$ cat config.mk
export PLATFORM = asap7
export DESIGN_NAME = tx_frame_arbiter
export DESIGN_NICKNAME = d
export VERILOG_FILES = /design/src/rtl/tx_pkg.sv /design/src/rtl/tx_frame_arbiter_rr_pick.sv /design/src/rtl/tx_frame_arbiter.sv
export SDC_FILE = /design/constraint.sdc
export NUM_CORES = 1
export LEC_CHECK = 0
export BUFFER_PORTS_ARGS = -buffer_cell BUFx3_ASAP7_75t_R
export CAP_MARGIN = 20
export CORE_ASPECT_RATIO = 0.7
export CORE_UTILIZATION = 53
export CORNER = BC
export DETAILED_ROUTE_END_ITERATION = 10
export GPL_TIMING_DRIVEN = 0
export PLACE_DENSITY = 0.95
export SETUP_SLACK_MARGIN = 40.0
export SLEW_MARGIN = 20
export SYNTH_ARGS = -nofsm -noshare
export SYNTH_HDL_FRONTEND = slang
export SYNTH_SLANG_ARGS = --single-unit
$ cat constraint.sdc
# times in ps, capacitances in fF
create_clock -name clk -period 470 [get_ports clk]
set_clock_uncertainty 10 [all_clocks]
set_input_delay 70.5 -clock clk [delete_from_list [all_inputs] [get_ports clk]]
set_output_delay 70.5 -clock clk [all_outputs]
set_load 0.5 [all_outputs]
$ cat src/rtl/tx_pkg.sv
// ---------------------------------------------------------------------------
// tx_pkg
// Shared definitions for the UART transmit-side arbiter:
//   - arbiter FSM one-hot state encoding
//   - TX core one-hot state constants (as observed on tx_state_i)
//   - default configuration constants
//   - round-robin index wrap helper
// ---------------------------------------------------------------------------
package tx_pkg;

    // Arbiter states, one-hot
    typedef enum logic [3:0] {
        ARB_IDLE  = 4'b0001,
        ARB_XFER  = 4'b0010,
        ARB_DRAIN = 4'b0100,
        ARB_GAP   = 4'b1000
    } arb_state_e;

    // TX core states, one-hot; INTERVAL means the line is idle between frames
    localparam logic [4:0] TX_INTERVAL = 5'b0_0001;
    localparam logic [4:0] TX_STARTBIT = 5'b0_0010;
    localparam logic [4:0] TX_DATABITS = 5'b0_0100;
    localparam logic [4:0] TX_PARITY   = 5'b0_1000;
    localparam logic [4:0] TX_STOPBIT  = 5'b1_0000;

    // Default configuration
    localparam int DEF_NUM_REQ       = 4;
    localparam int DEF_GAP_W         = 4;
    localparam int DEF_TIMEOUT_TICKS = 16;

    // Index of the requester 'off' positions after 'base', wrapping at n
    function automatic int rr_wrap(input int base, input int off, input int n);
        return (base + off) % n;
    endfunction

endpackage

$ cat src/rtl/tx_frame_arbiter_rr_pick.sv
// ---------------------------------------------------------------------------
// rr_pick
// Combinational round-robin winner selection. The search starts at the
// requester after 'last' and wraps, so the most recently served requester
// has the lowest priority.
// Ports:
//   req    in  N   request vector
//   last   in  IW  index of the previously granted requester
//   onehot out N   one-hot winner (0 when no request)
//   idx    out IW  winner index (0 when no request)
//   any    out 1   at least one request present
// ---------------------------------------------------------------------------
module rr_pick
    import tx_pkg::*;
#(
    parameter int N  = 4,
    parameter int IW = 2
) (
    input  logic [N-1:0]  req,
    input  logic [IW-1:0] last,
    output logic [N-1:0]  onehot,
    output logic [IW-1:0] idx,
    output logic          any
);

    always_comb begin
        onehot = '0;
        idx    = '0;
        any    = 1'b0;
        // off = N lands back on 'last' itself, so a lone requester always wins
        for (int off = 1; off <= N; off++) begin
            if (!any && req[IW'(rr_wrap(int'(last), off, N))]) begin
                any                                     = 1'b1;
                onehot[IW'(rr_wrap(int'(last), off, N))] = 1'b1;
                idx                                     = IW'(rr_wrap(int'(last), off, N));
            end
        end
    end

endmodule

$ cat src/rtl/tx_frame_arbiter.sv
// ---------------------------------------------------------------------------
// tx_frame_arbiter
// Frame-level round-robin arbiter sharing one UART TX path between NUM_REQ
// byte-stream requesters. A granted requester streams bytes into the TX FIFO
// until its last byte; the arbiter then waits for the FIFO to empty and the
// TX core to reach INTERVAL, and inserts gap_cfg_i baud ticks of idle line
// before the next grant.
//
// Optional feature macro: TX_ARB_TIMEOUT_EN
//   defined   - a granted requester that stays silent for TIMEOUT_TICKS baud
//               ticks is dropped (abort_o pulse, normal drain/gap follows)
//   undefined - XFER waits indefinitely, abort_o is tied low
//
// Ports:
//   clk, rst       clock, asynchronous active-low reset
//   req_valid_i    per-requester byte valid
//   req_data_i     per-requester byte, requester k at [8k+7:8k]
//   req_last_i     per-requester last-byte-of-frame flag
//   req_ready_o    per-requester byte accepted this cycle
//   fifo_full_i    TX FIFO full
//   fifo_empty_i   TX FIFO empty
//   fifo_wr_o      TX FIFO write strobe
//   fifo_data_o    TX FIFO write data
//   tx_state_i     TX core one-hot state
//   p_BaudSig_i    one-clock baud pulse
//   gap_cfg_i      inter-frame gap in baud ticks, 0 = none
//   grant_o        one-hot current grant, 0 when none
//   busy_o         arbiter not idle
//   frame_done_o   one-clock pulse when a frame slot completes
//   abort_o        one-clock pulse on stall timeout
// ---------------------------------------------------------------------------
module tx_frame_arbiter
    import tx_pkg::*;
#(
    parameter int NUM_REQ       = DEF_NUM_REQ,
    parameter int GAP_W         = DEF_GAP_W,
    parameter int TIMEOUT_TICKS = DEF_TIMEOUT_TICKS
) (
    input  logic                 clk,
    input  logic                 rst,
    input  logic [NUM_REQ-1:0]   req_valid_i,
    input  logic [8*NUM_REQ-1:0] req_data_i,
    input  logic [NUM_REQ-1:0]   req_last_i,
    output logic [NUM_REQ-1:0]   req_ready_o,
    input  logic                 fifo_full_i,
    input  logic                 fifo_empty_i,
    output logic                 fifo_wr_o,
    output logic [7:0]           fifo_data_o,
    input  logic [4:0]           tx_state_i,
    input  logic                 p_BaudSig_i,
    input  logic [GAP_W-1:0]     gap_cfg_i,
    output logic [NUM_REQ-1:0]   grant_o,
    output logic                 busy_o,
    output logic                 frame_done_o,
    output logic                 abort_o
);

    localparam int IDX_W = (NUM_REQ > 1) ? $clog2(NUM_REQ) : 1;

    if (NUM_REQ < 2 || NUM_REQ > 8) begin : g_bad_num_req
        $error("tx_frame_arbiter: NUM_REQ must be 2..8");
    end
    if (TIMEOUT_TICKS < 1) begin : g_bad_timeout
        $error("tx_frame_arbiter: TIMEOUT_TICKS must be >= 1");
    end

    arb_state_e             state, state_nxt;
    logic [NUM_REQ-1:0]     grant, grant_nxt;
    logic [IDX_W-1:0]       gidx, gidx_nxt;
    logic [IDX_W-1:0]       last, last_nxt;
    logic [GAP_W-1:0]       gap_cnt, gap_nxt;
    logic                   done, done_nxt;

    logic [NUM_REQ-1:0]     pick_oh;
    logic [IDX_W-1:0]       pick_idx;
    logic                   pick_any;

    logic [NUM_REQ-1:0][7:0] data_arr;
    logic                   vld_g;
    logic                   last_g;
    logic                   accept;
    logic                   tx_idle;
    logic                   timeout_hit;

    rr_pick #(
        .N  (NUM_REQ),
        .IW (IDX_W)
    ) u_pick (
        .req    (req_valid_i),
        .last   (last),
        .onehot (pick_oh),
        .idx    (pick_idx),
        .any    (pick_any)
    );

    assign data_arr = req_data_i;
    assign vld_g    = req_valid_i[gidx];
    assign last_g   = req_last_i[gidx];
    assign accept   = (state == ARB_XFER) && vld_g && !fifo_full_i;
    // Transmitter has nothing queued and the line is between frames
    assign tx_idle  = fifo_empty_i && (tx_state_i == TX_INTERVAL);

    // Datapath: bytes flow straight through from the granted requester
    assign fifo_wr_o    = accept;
    assign req_ready_o  = grant & {NUM_REQ{accept}};
    assign fifo_data_o  = data_arr[gidx];
    assign grant_o      = grant;
    assign busy_o       = (state != ARB_IDLE);
    assign frame_done_o = done;

`ifdef TX_ARB_TIMEOUT_EN
    localparam int STALL_W = $clog2(TIMEOUT_TICKS + 1);

    logic [STALL_W-1:0] stall_cnt;
    logic               abort_q;

    // Only silence from the requester counts; FIFO backpressure does not
    assign timeout_hit = (state == ARB_XFER) && !vld_g && p_BaudSig_i &&
                         (stall_cnt == STALL_W'(TIMEOUT_TICKS - 1));

    always_ff @(posedge clk or negedge rst) begin
        if (!rst) begin
            stall_cnt <= '0;
            abort_q   <= 1'b0;
        end else begin
            abort_q <= timeout_hit;
            if (state != ARB_XFER || accept || timeout_hit)
                stall_cnt <= '0;
            else if (!vld_g && p_BaudSig_i)
                stall_cnt <= stall_cnt + 1'b1;
        end
    end

    assign abort_o = abort_q;
`else
    assign timeout_hit = 1'b0;
    assign abort_o     = 1'b0;
`endif

    // State register
    always_ff @(posedge clk or negedge rst) begin
        if (!rst) begin
            state   <= ARB_IDLE;
            grant   <= '0;
            gidx    <= '0;
            last    <= IDX_W'(NUM_REQ - 1);
            gap_cnt <= '0;
            done    <= 1'b0;
        end else begin
            state   <= state_nxt;
            grant   <= grant_nxt;
            gidx    <= gidx_nxt;
            last    <= last_nxt;
            gap_cnt <= gap_nxt;
            done    <= done_nxt;
        end
    end

    // Next-state logic
    always_comb begin
        state_nxt = state;
        grant_nxt = grant;
        gidx_nxt  = gidx;
        last_nxt  = last;
        gap_nxt   = gap_cnt;
        done_nxt  = 1'b0;

        case (state)
            ARB_IDLE: begin
                if (pick_any) begin
                    grant_nxt = pick_oh;
                    gidx_nxt  = pick_idx;
                    last_nxt  = pick_idx;
                    state_nxt = ARB_XFER;
                end
            end

            ARB_XFER: begin
                if (accept && last_g) begin
                    grant_nxt = '0;
                    state_nxt = ARB_DRAIN;
                end else if (timeout_hit) begin
                    grant_nxt = '0;
                    state_nxt = ARB_DRAIN;
                end
            end

            ARB_DRAIN: begin
                if (tx_idle) begin
                    if (gap_cfg_i == '0) begin
                        done_nxt  = 1'b1;
                        state_nxt = ARB_IDLE;
                    end else begin
                        // Gap length is latched here; later edits don't
                        // affect the gap already in progress
                        gap_nxt   = gap_cfg_i;
                        state_nxt = ARB_GAP;
                    end
                end
            end

            ARB_GAP: begin
                if (p_BaudSig_i) begin
                    // <= 1 also covers a zero count so GAP can never stick
                    if (gap_cnt <= GAP_W'(1)) begin
                        gap_nxt   = '0;
                        done_nxt  = 1'b1;
                        state_nxt = ARB_IDLE;
                    end else begin
                        gap_nxt = gap_cnt - 1'b1;
                    end
                end
            end

            default: begin
                grant_nxt = '0;
                state_nxt = ARB_IDLE;
            end
        endcase
    end

endmodule

==> results.ini, run 1 <==
[synthesis]
yosysUniqueCellTypes=29
synth_most_common_cell=INVx1
syn-cell-area_um2=21.3
synthTopCellsByArea=DFFASRHQNx1, AO21x1, NAND2x1
synth_top_area_share_pct=26.7
synth_area_per_cell_um2=0.110
synthTopCellsByCount=INVx1, AO21x1, NAND2x1, DFFASRHQNx1, AND2x2
synth-seq-cells=15
synthFlopType=DFFASRHQNx1
ys_seq_area_share_pct=26.7
synth_area_leader_cell=DFFASRHQNx1
yosys_warnings=1
synthArstFlopShare_pct=100
synth_cells=194

[global_route]
grt_max_degree=16
grt_pass1_vias=1966
grt_usage_pct=9.20
grt_overflow=0
busiest_layer=M3
grt_use_m2_pct=18.0
gr-usage-m3_pct=18.4
grt_pass1_wl_um=821
grt.m4_usage_pct=2.64

[final_layout]
syn_to_final_growth_pct=37.8
stdcell_count=321
nets=338
drive_above_1_share_pct=45.9
diodes=0

[clock_tree]
cts.sinks=15
postCtsSetupBuffers=0
cts_hold_buf=0
cts.clk_slew.worst_paths_ps=19
cts_root_buf=BUFx2
cts_resized=0
clock_latency_ps=32
clockBufferDepth=2
cts_max_level=1
cts_tree=built
cts_buffers=3

[detailed_routing]
wl_per_cell_um=1.60
drt-initial-drc-count=29
routed_via_density=6.35
dr.pass1.iters=4
wirelength_um=513
ant_nets=0
via_count=2037
remaining_drc_errors=0

[setup_path]
cp.arrival_ps=205
reg2reg_slack_ps=250
crit_type=register to output pin
required_ps=390
worstSetupStartpoint=gidx[1]$_DFFE_PN0P_
endpoint_kind=output pin
cp_max_fo=10
worst_setup_path_start_kind=register
rr_startpoint=state[0]$_DFFE_PN1P_

[timing]
tns_ps=0
final.period_utilization_pct=60.8
worstMarginPinSlew_ps=45.8
drv_slew=0
fin_crit_ps=286
rsz0062_at_grt=false
finalHoldViolations=0
relSlewSlack_pct=85.7
clock.fmax_mhz=3500
setup-violations-final=0

[placed_design]
port_buffers=67
place_hpwl_um=432
gp_congestion=0.529
placed_cells=317

[floorplan]
io_pins=74
initial_utilization_pct=55.4
dieWidth_um=9.58
num_rows=19
fp.dieH_um=7.31
core_um2=38.5
dieArea_um2=70.0

[power_and_ir_drop]
p_leak_nw=17.3
power_uw=394
peakVddDrop_uv=3480
powerDensity_nw_per_um2=13400

[hold_path]
hp-class=primary input to asynchronous set/reset pin

[outcome]
status=finished clean

[run]
drv_cap=0

-- through the flow --
step | hold slack (ps) | utilization, % | setup slack, ps | instance area, um^2
after global routing | 26.5 | 76.3 | 177 | 29.4
after CTS | 26.5 | 76.3 | 184 | 29.4
final | 25.4 | 76.3 | 184 | 29.4
after global placement | 38.8 | 75.5 | 219 | 29.1
after detailed placement | 39.5 | 75.5 | 219 | 29.1
after floorplan | 34.7 | - | 244 | 22.1
-- report_power, final --
group          internal [mW]  total [mW]  switching, mW
combinational          0.153       0.280          0.126
sequential            0.0689      0.0879         0.0190
clock                 0.0113      0.0267         0.0153
-- final timing paths --
check                                         endpoint  depth (start not counted)
worst max-delay path                    fifo_data_o[4]                          7
worst min register to register  gap_cnt[3]$_DFFE_PN0P_                          2
worst min-delay path            gap_cnt[2]$_DFFE_PN0P_                          1
min in group clk                gap_cnt[3]$_DFFE_PN0P_                          2
max in group asynchronous          last[0]$_DFFE_PN1P_                          1
worst max register to register  gap_cnt[3]$_DFFE_PN0P_                          8
-- routing by layer --
metal  wire length (um)  vias to the layer above
M5                   62                        0
M6                    0                        0
M7                    0                        -
M4                   53                       71
M1                    -                      806
M3                  245                      175
M2                  152                      985
-- worst max-delay path: stages, from the launching register on --
cell	delay (ps)
DFFASRHQNx1	51
BUFx3	25
BUFx2	28
NAND2x1	8
OA211x2	25
INVx1	6
OA21x2	15
BUFx3	11
-- placed cells by master (no fill, tap or decap) --
cell          n
BUFx3        69
INVx1        34
AO21x1       18
NAND2x1      18
BUFx2        16
DFFASRHQNx1  15
TIEHIx1      15
AND2x2       14
OA21x2       12
OA211x2      11
AND3x1        8
NOR2x1        7
AOI21x1       6
OAI21x1       6
TIELOx1       5
OR3x1         4
AO32x1        4
AND4x1        3
AO22x1        3
BUFx6f        3
OR4x1         3
AO221x1       2
INVx2         1
NAND2x2       1
OR4x2         1
AOI22x1       1
AOI211x1      1
OR2x2         1
AO32x2        1
-- state kept, by name, indices dropped and copies added, names as in the netlist --
signal	cells
frame_done_o	1
gap_cnt	4
gidx	2
grant_o	2
last	2
state	4
-- cells by family (layout without fill, tap and decap cells) --
family | count (synthesis) | count (layout) | share of synthesized area [%]
compound gates | 65 | 65 | 33.2
simple gates | 60 | 60 | 25.4
flops | 15 | 15 | 26.7
other cells | 2 | 20 | 0.410
buf+inv | 52 | 123 | 14.2
-- cell type report --
cell class | instances | area [um^2]
Tie cell | 20 | 0.875
Multi-Input combinational cell | 125 | 12.5
Sequential cell | 15 | 5.69
Fill cell | 212 | 9.14
Clock buffer | 4 | 0.292
Timing Repair Buffer | 67 | 5.86
Tap cell | 38 | 1.11
Buffer | 17 | 1.49
Inverter | 35 | 1.55
Note: power is estimated with default switching activity, not from simulation.
==> run 2: changes to the inputs <==
CORE_UTILIZATION = 49   (was 53)
PLACE_DENSITY = 0.9   (was 0.95)
clock period = 288 ps   (was 470 ps; I/O delays follow)
==> run 2 against run 1 <==
Combinational power up 72%. Critical endpoint unchanged. Count of clock-buffer cells in the layout unchanged. Utilization down 5.6 points. Sequential share of layout area down 0.34 points. Via count up 1.5%. Power up 70%. Critical path depth unchanged. First-iteration DRC count down 52%. Final area up 1.8%. Wire length up 0.19%.
==> results.ini, run 2 (synthesis results as in run 1) <==
[outcome]
status=finished clean

[clock_tree]
cts_max_level=1  ; unchanged
clock_latency_ps=32  ; about the same
cts.sinks=15  ; unchanged
cts_root_buf=BUFx2
cts_buffers=3  ; unchanged
cts_tree=built
clockBufferDepth=2  ; unchanged
cts.clk_slew.worst_paths_ps=20  ; about the same

[final_layout]
stdcell_count=326  ; +1.6%
syn_to_final_growth_pct=40.2
finish.instance_area_um2=29.9  ; +1.8%
fillers=233  ; +9.9%
final_util_pct=70.7  ; -5.6 points
layout_common_cells=BUFx3, INVx1, AO21x1, NAND2x1
nets=341  ; +0.89%
drive_above_1_share_pct=46.9  ; +0.92 points
reg.largest.list=gap_cnt (4), state (4)
diodes=0  ; unchanged
final_common_cell=BUFx3

[detailed_routing]
wl_per_cell_um=1.58  ; -1.3%
m3_length_um=249  ; +1.6%
via_count=2067  ; +1.5%
wirelength_um=514  ; +0.19%
remaining_drc_errors=0  ; unchanged
ant_nets=0  ; unchanged
wl_m2_um=155  ; +2.0%
dr.pass1.iters=4  ; unchanged
routed_via_density=6.34  ; about the same
m4WireLength_um=54  ; +1.9%
drt-initial-drc-count=14  ; -52%
top_layer_used=M5

[timing]
fin_ws_ps=44.4  ; -140 ps
tns_ps=0  ; unchanged
drv_slew=0  ; unchanged
fin_crit_ps=244
clock.fmax_mhz=4110
relSlewSlack_pct=86.0  ; +0.33 points
final.period_utilization_pct=84.6
worstMarginPinSlew_ps=44.8  ; -1.07 ps
finalHoldViolations=0  ; unchanged
whs_ps=10.1  ; -15.3 ps
setup-violations-final=0  ; unchanged
rsz0062_at_grt=true

[placed_design]
place_hpwl_um=427  ; -1.2%
dp_slack_ps=67.8  ; -151 ps
place_area_um2=29.1  ; +0.20%
gp_congestion=0.538  ; +1.7%
port_buffers=67  ; unchanged
placed_cells=319  ; +0.63%

[setup_path]
required_ps=235  ; -155 ps
cp_max_fo=10  ; unchanged
endpoint_kind=output pin
worst_setup_path_start_kind=register
r2r-end=grant_o[1]$_DFFE_PN0P_
crit_type=register to output pin
cp.arrival_ps=190  ; -15 ps
r2r_cells=9  ; +1
reg2reg_slack_ps=68  ; -182 ps
rr_startpoint=gidx[1]$_DFFE_PN0P_

[run]
drv_cap=0  ; unchanged

[floorplan]
dieArea_um2=74.3  ; +6.2%
core_um2=42.3  ; +9.8%
initial_utilization_pct=50.4  ; -4.9 points
fp.dieH_um=7.52  ; +2.9%
num_rows=20  ; +1
io_pins=74  ; unchanged
dieWidth_um=9.88  ; +3.2%

[global_route]
grt_max_degree=16  ; unchanged
grt_usage_pct=8.52  ; -0.68 points
grt_pass1_wl_um=841  ; +2.4%
grt_overflow=0  ; unchanged
grt_pass1_vias=2028  ; +3.2%

[power_and_ir_drop]
power_uw=669  ; +70%
peakVddDrop_uv=6680  ; +92%
powerDensity_nw_per_um2=22400  ; +67%
p_leak_nw=17.7  ; +2.7%

[hold_path]
hp-class=primary input to asynchronous set/reset pin

-- run 2: changes by cell type in the layout (fill, tap and decap cells not counted), sizes merged --
cell,previous run,this run
BUF,88,91
-- run 2: power by group --
| part | leakage (nW) | switching, mW | internal (mW) |
|---|---|---|---|
| Sequential | 1.67 | 0.0302 | 0.112 |
| Combinational | 15.9 | 0.214 | 0.268 |
| Clock | 0.174 | 0.0251 | 0.0185 |
| Total | 17.7 | 0.270 | 0.399 |
-- run 2: timing repair --
action                                  in CTS  in global routing
endpoints found under the setup margin       8                  9
gates resized for setup                      2                  7
endpoints found under the hold margin        2                  0
setup buffers                                1                  1
hold buffers                                 1                  0
-- run 2: area by class of cell --
cell class	count	area (um^2)	area share [%]
Tap cell	40	1.17	3.90
Multi-Input combinational cell	125	12.5	41.9
Buffer	17	1.69	5.66
Inverter	35	1.55	5.17
Tie cell	20	0.875	2.93
Sequential cell	15	5.69	19.0
Timing Repair Buffer	70	6.11	20.4
Clock buffer	4	0.292	0.976
-- run 2: per-layer routing --
| metal | vias up | GRT usage, % |
|---|---|---|
| M7 | - | 0 |
| M6 | 0 | 0 |
| M5 | 0 | 5.04 |
| M4 | 68 | 2.77 |
| M3 | 171 | 17.0 |
| M2 | 1016 | 17.2 |
| M1 | 812 | - |
-- run 2: critical path: stages (launching register included) --
cell and delay, ps:
DFFASRHQNx1 49, BUFx6f 20, BUFx4f 19, NAND2x1 7, OA211x2 25, INVx1 7
OA21x2 15, BUFx3 11
-- run 2: how the worst max path moves through the flow --
stage	to	slack, ps	start
2_1_floorplan	gap_cnt[3]$_DFFE_PN0P_	79	state[0]$_DFFE_PN1P_
4_1_cts	fifo_wr_o	40	gidx[1]$_DFFE_PN0P_
5_1_grt	fifo_data_o[6]	39	gidx[1]$_DFFE_PN0P_
3_3_place_gp	fifo_data_o[6]	70	gidx[1]$_DFFE_PN0P_
6_report	fifo_data_o[4]	44	gidx[1]$_DFFE_PN0P_
3_5_place_dp	fifo_data_o[4]	68	gidx[1]$_DFFE_PN0P_
==> run 3: changes to the inputs <==
clock period = 250 ps   (was 288 ps; I/O delays follow)
==> run 3 against run 2 <==
Final area increased by 5.8%. Combinational power grew 33%. Power is 28% higher. Wire length rose by 11%. Global-route usage rose by 0.71 points. Critical path depth stayed put. Die area unchanged.
==> results.ini, run 3 (synthesis results as in run 1) <==
[final_layout]
final_common_cell=BUFx3
nets=352  ; +3.2%
ff_latch_area_um2=5.69  ; unchanged
multi_input_area_um2=12.6  ; +0.82%
fillers=217  ; -6.9%
layout_common_cells=BUFx3, INVx1, AO21x1, NAND2x1
finish.instance_area_um2=31.6  ; +5.8%
syn_to_final_growth_pct=48.4
drive_above_1_share_pct=51.2  ; +4.3 points
final_util_pct=74.8  ; +4.1 points
diodes=0  ; unchanged
reg.largest.list=gap_cnt (4), state (4)

[floorplan]
io_pins=74  ; unchanged
dieArea_um2=74.3  ; unchanged
initial_utilization_pct=50.4  ; unchanged
dieWidth_um=9.88  ; unchanged
num_rows=20  ; unchanged
core_um2=42.3  ; unchanged
fp.dieH_um=7.52  ; unchanged

[timing]
fin_crit_ps=231
tns_ps=0  ; unchanged
worstMarginPinSlew_ps=44.6  ; -0.162 ps
relSlewSlack_pct=86.1  ; about the same
clock.fmax_mhz=4320
finalHoldViolations=0  ; unchanged
final.period_utilization_pct=92.6
rsz0062_at_grt=true
setup-violations-final=0  ; unchanged
drv_slew=0  ; unchanged

[detailed_routing]
routed_via_density=6.35  ; +0.15%
drt-initial-drc-count=25  ; +11
wl_per_cell_um=1.69  ; +7.5%
via_count=2140  ; +3.5%
wirelength_um=571  ; +11%
remaining_drc_errors=0  ; unchanged
dr.pass1.iters=4  ; unchanged
ant_nets=0  ; unchanged

[clock_tree]
clock_latency_ps=32  ; about the same
cts_buffers=3  ; unchanged
cts_root_buf=BUFx2
cts.clk_slew.worst_paths_ps=20  ; about the same
cts.sinks=15  ; unchanged
cts_max_level=1  ; unchanged
cts_tree=built
clockBufferDepth=2  ; unchanged

[power_and_ir_drop]
p_leak_nw=19.9  ; +12%
p_seq_share_pct=19.1  ; -2.2 points
power_uw=856  ; +28%
powerDensity_nw_per_um2=27100  ; +21%
p_clk_share_pct=5.9  ; -0.6 points
p_int_uw=520  ; +30%
comb_power_share_pct=75.0  ; +2.9 points
p_sw_share_pct=39.2  ; -1.1 points
peakVddDrop_uv=8070  ; +21%
switchingPower_uw=335  ; +24%

[global_route]
grt_usage_pct=9.23  ; +0.71 points
grt_pass1_wl_um=903  ; +7.4%
grt_max_degree=16  ; unchanged
grt_overflow=0  ; unchanged
grt_pass1_vias=2118  ; +4.4%

[setup_path]
r2r_cells=9  ; unchanged
endpoint_kind=output pin
crit_type=register to output pin
worst_setup_path_start_kind=register
r2r-end=gap_cnt[3]$_DFFE_PN0P_
required_ps=203  ; -32 ps
cp.arrival_ps=184  ; -6 ps
reg2reg_slack_ps=38  ; -30 ps
cp_max_fo=4  ; -6
rr_startpoint=state[1]$_DFFE_PN0P_

[hold_path]
hp-class=primary input to asynchronous set/reset pin

[run]
drv_cap=0  ; unchanged

[placed_design]
place_hpwl_um=427  ; unchanged
port_buffers=67  ; unchanged
gp_congestion=0.538  ; unchanged
place_area_um2=29.1  ; unchanged

[outcome]
status=finished clean

-- run 3: cell count changes in the layout (fill, tap and decap cells not counted), sizes merged --
| cell | before | now |
|---|---|---|
| BUF | 91 | 102 |
-- run 3: critical path, stage by stage, from the launching register on --
cell and delay (ps):
DFFASRHQNx1 49, BUFx3 20, INVx3 6, BUFx6f 12
AO21x1 13, AO22x2 20, AND3x1 19, BUFx3 12
-- run 3: power groups by stage --
stage / Combinational, mW / Clock (mW) / Sequential [mW]
final: 0.642 / 0.0505 / 0.164
after global routing: 0.664 / 0.0537 / 0.165
after CTS: 0.615 / 0.0507 / 0.162
after detailed placement: 0.528 / 0 / 0.167
after global placement: 0.521 / 0 / 0.166
after floorplan: 0.399 / 0 / 0.163
-- run 3: layer usage --
| metal | global-route usage [%] | share of wire [%] | vias to the layer above | wire length (um) |
|---|---|---|---|---|
| M5 | 5.10 | 10 | 0 | 58 |
| M1 | - | - | 834 | - |
| M3 | 18.9 | 49 | 191 | 279 |
| M7 | 0 | 0 | - | 0 |
| M2 | 18.5 | 29 | 1043 | 166 |
| M4 | 2.83 | 12 | 72 | 66 |
| M6 | 0 | 0 | 0 | 0 |
-- run 3: stage by stage --
| stage | hold WS, ps | cells | setup slack, ps |
|---|---|---|---|
| 6_report | 3.79 | 337 | 18.5 |
| 3_3_place_gp | 31.4 | 319 | 36.4 |
| 2_1_floorplan | 1.71 | 212 | 41.3 |
| 5_1_grt | 4.74 | 337 | 14.2 |
| 4_1_cts | 5.21 | 333 | 20.3 |
| 3_5_place_dp | 31.1 | 319 | 35.2 |
-- run 3: worst max-delay path by stage --
| stage | cells after the start | to | from |
|---|---|---|---|
| 6_report | 7 | req_ready_o[1] | gidx[1]$_DFFE_PN0P_ |
| 5_1_grt | 7 | req_ready_o[0] | gidx[1]$_DFFE_PN0P_ |
| 4_1_cts | 7 | fifo_wr_o | gidx[1]$_DFFE_PN0P_ |
| 3_5_place_dp | 8 | gap_cnt[3]$_DFFE_PN0P_ | state[0]$_DFFE_PN1P_ |
| 3_3_place_gp | 8 | gap_cnt[3]$_DFFE_PN0P_ | state[0]$_DFFE_PN1P_ |
| 2_1_floorplan | 8 | gap_cnt[3]$_DFFE_PN0P_ | state[0]$_DFFE_PN1P_ |
-- run 3: final cells by class --
type / count / share of cell area, %
Buffer: 17 / 6.18
Tie cell: 20 / 2.77
Sequential cell: 15 / 18.0
Tap cell: 40 / 3.69
Timing Repair Buffer: 81 / 23.5
Multi-Input combinational cell: 125 / 39.9
Clock buffer: 4 / 0.922
Inverter: 35 / 5.07
-- run 3: repair_timing --
action / 4_1_cts / 5_1_grt
pin swaps: 1 / 8
gates resized for setup: 22 / 9
gates cloned: 1 / 0
setup buffers: 8 / 4
hold buffers: 1 / 0
endpoints found under the hold margin: 15 / 0
endpoints found under the setup margin: 17 / 18
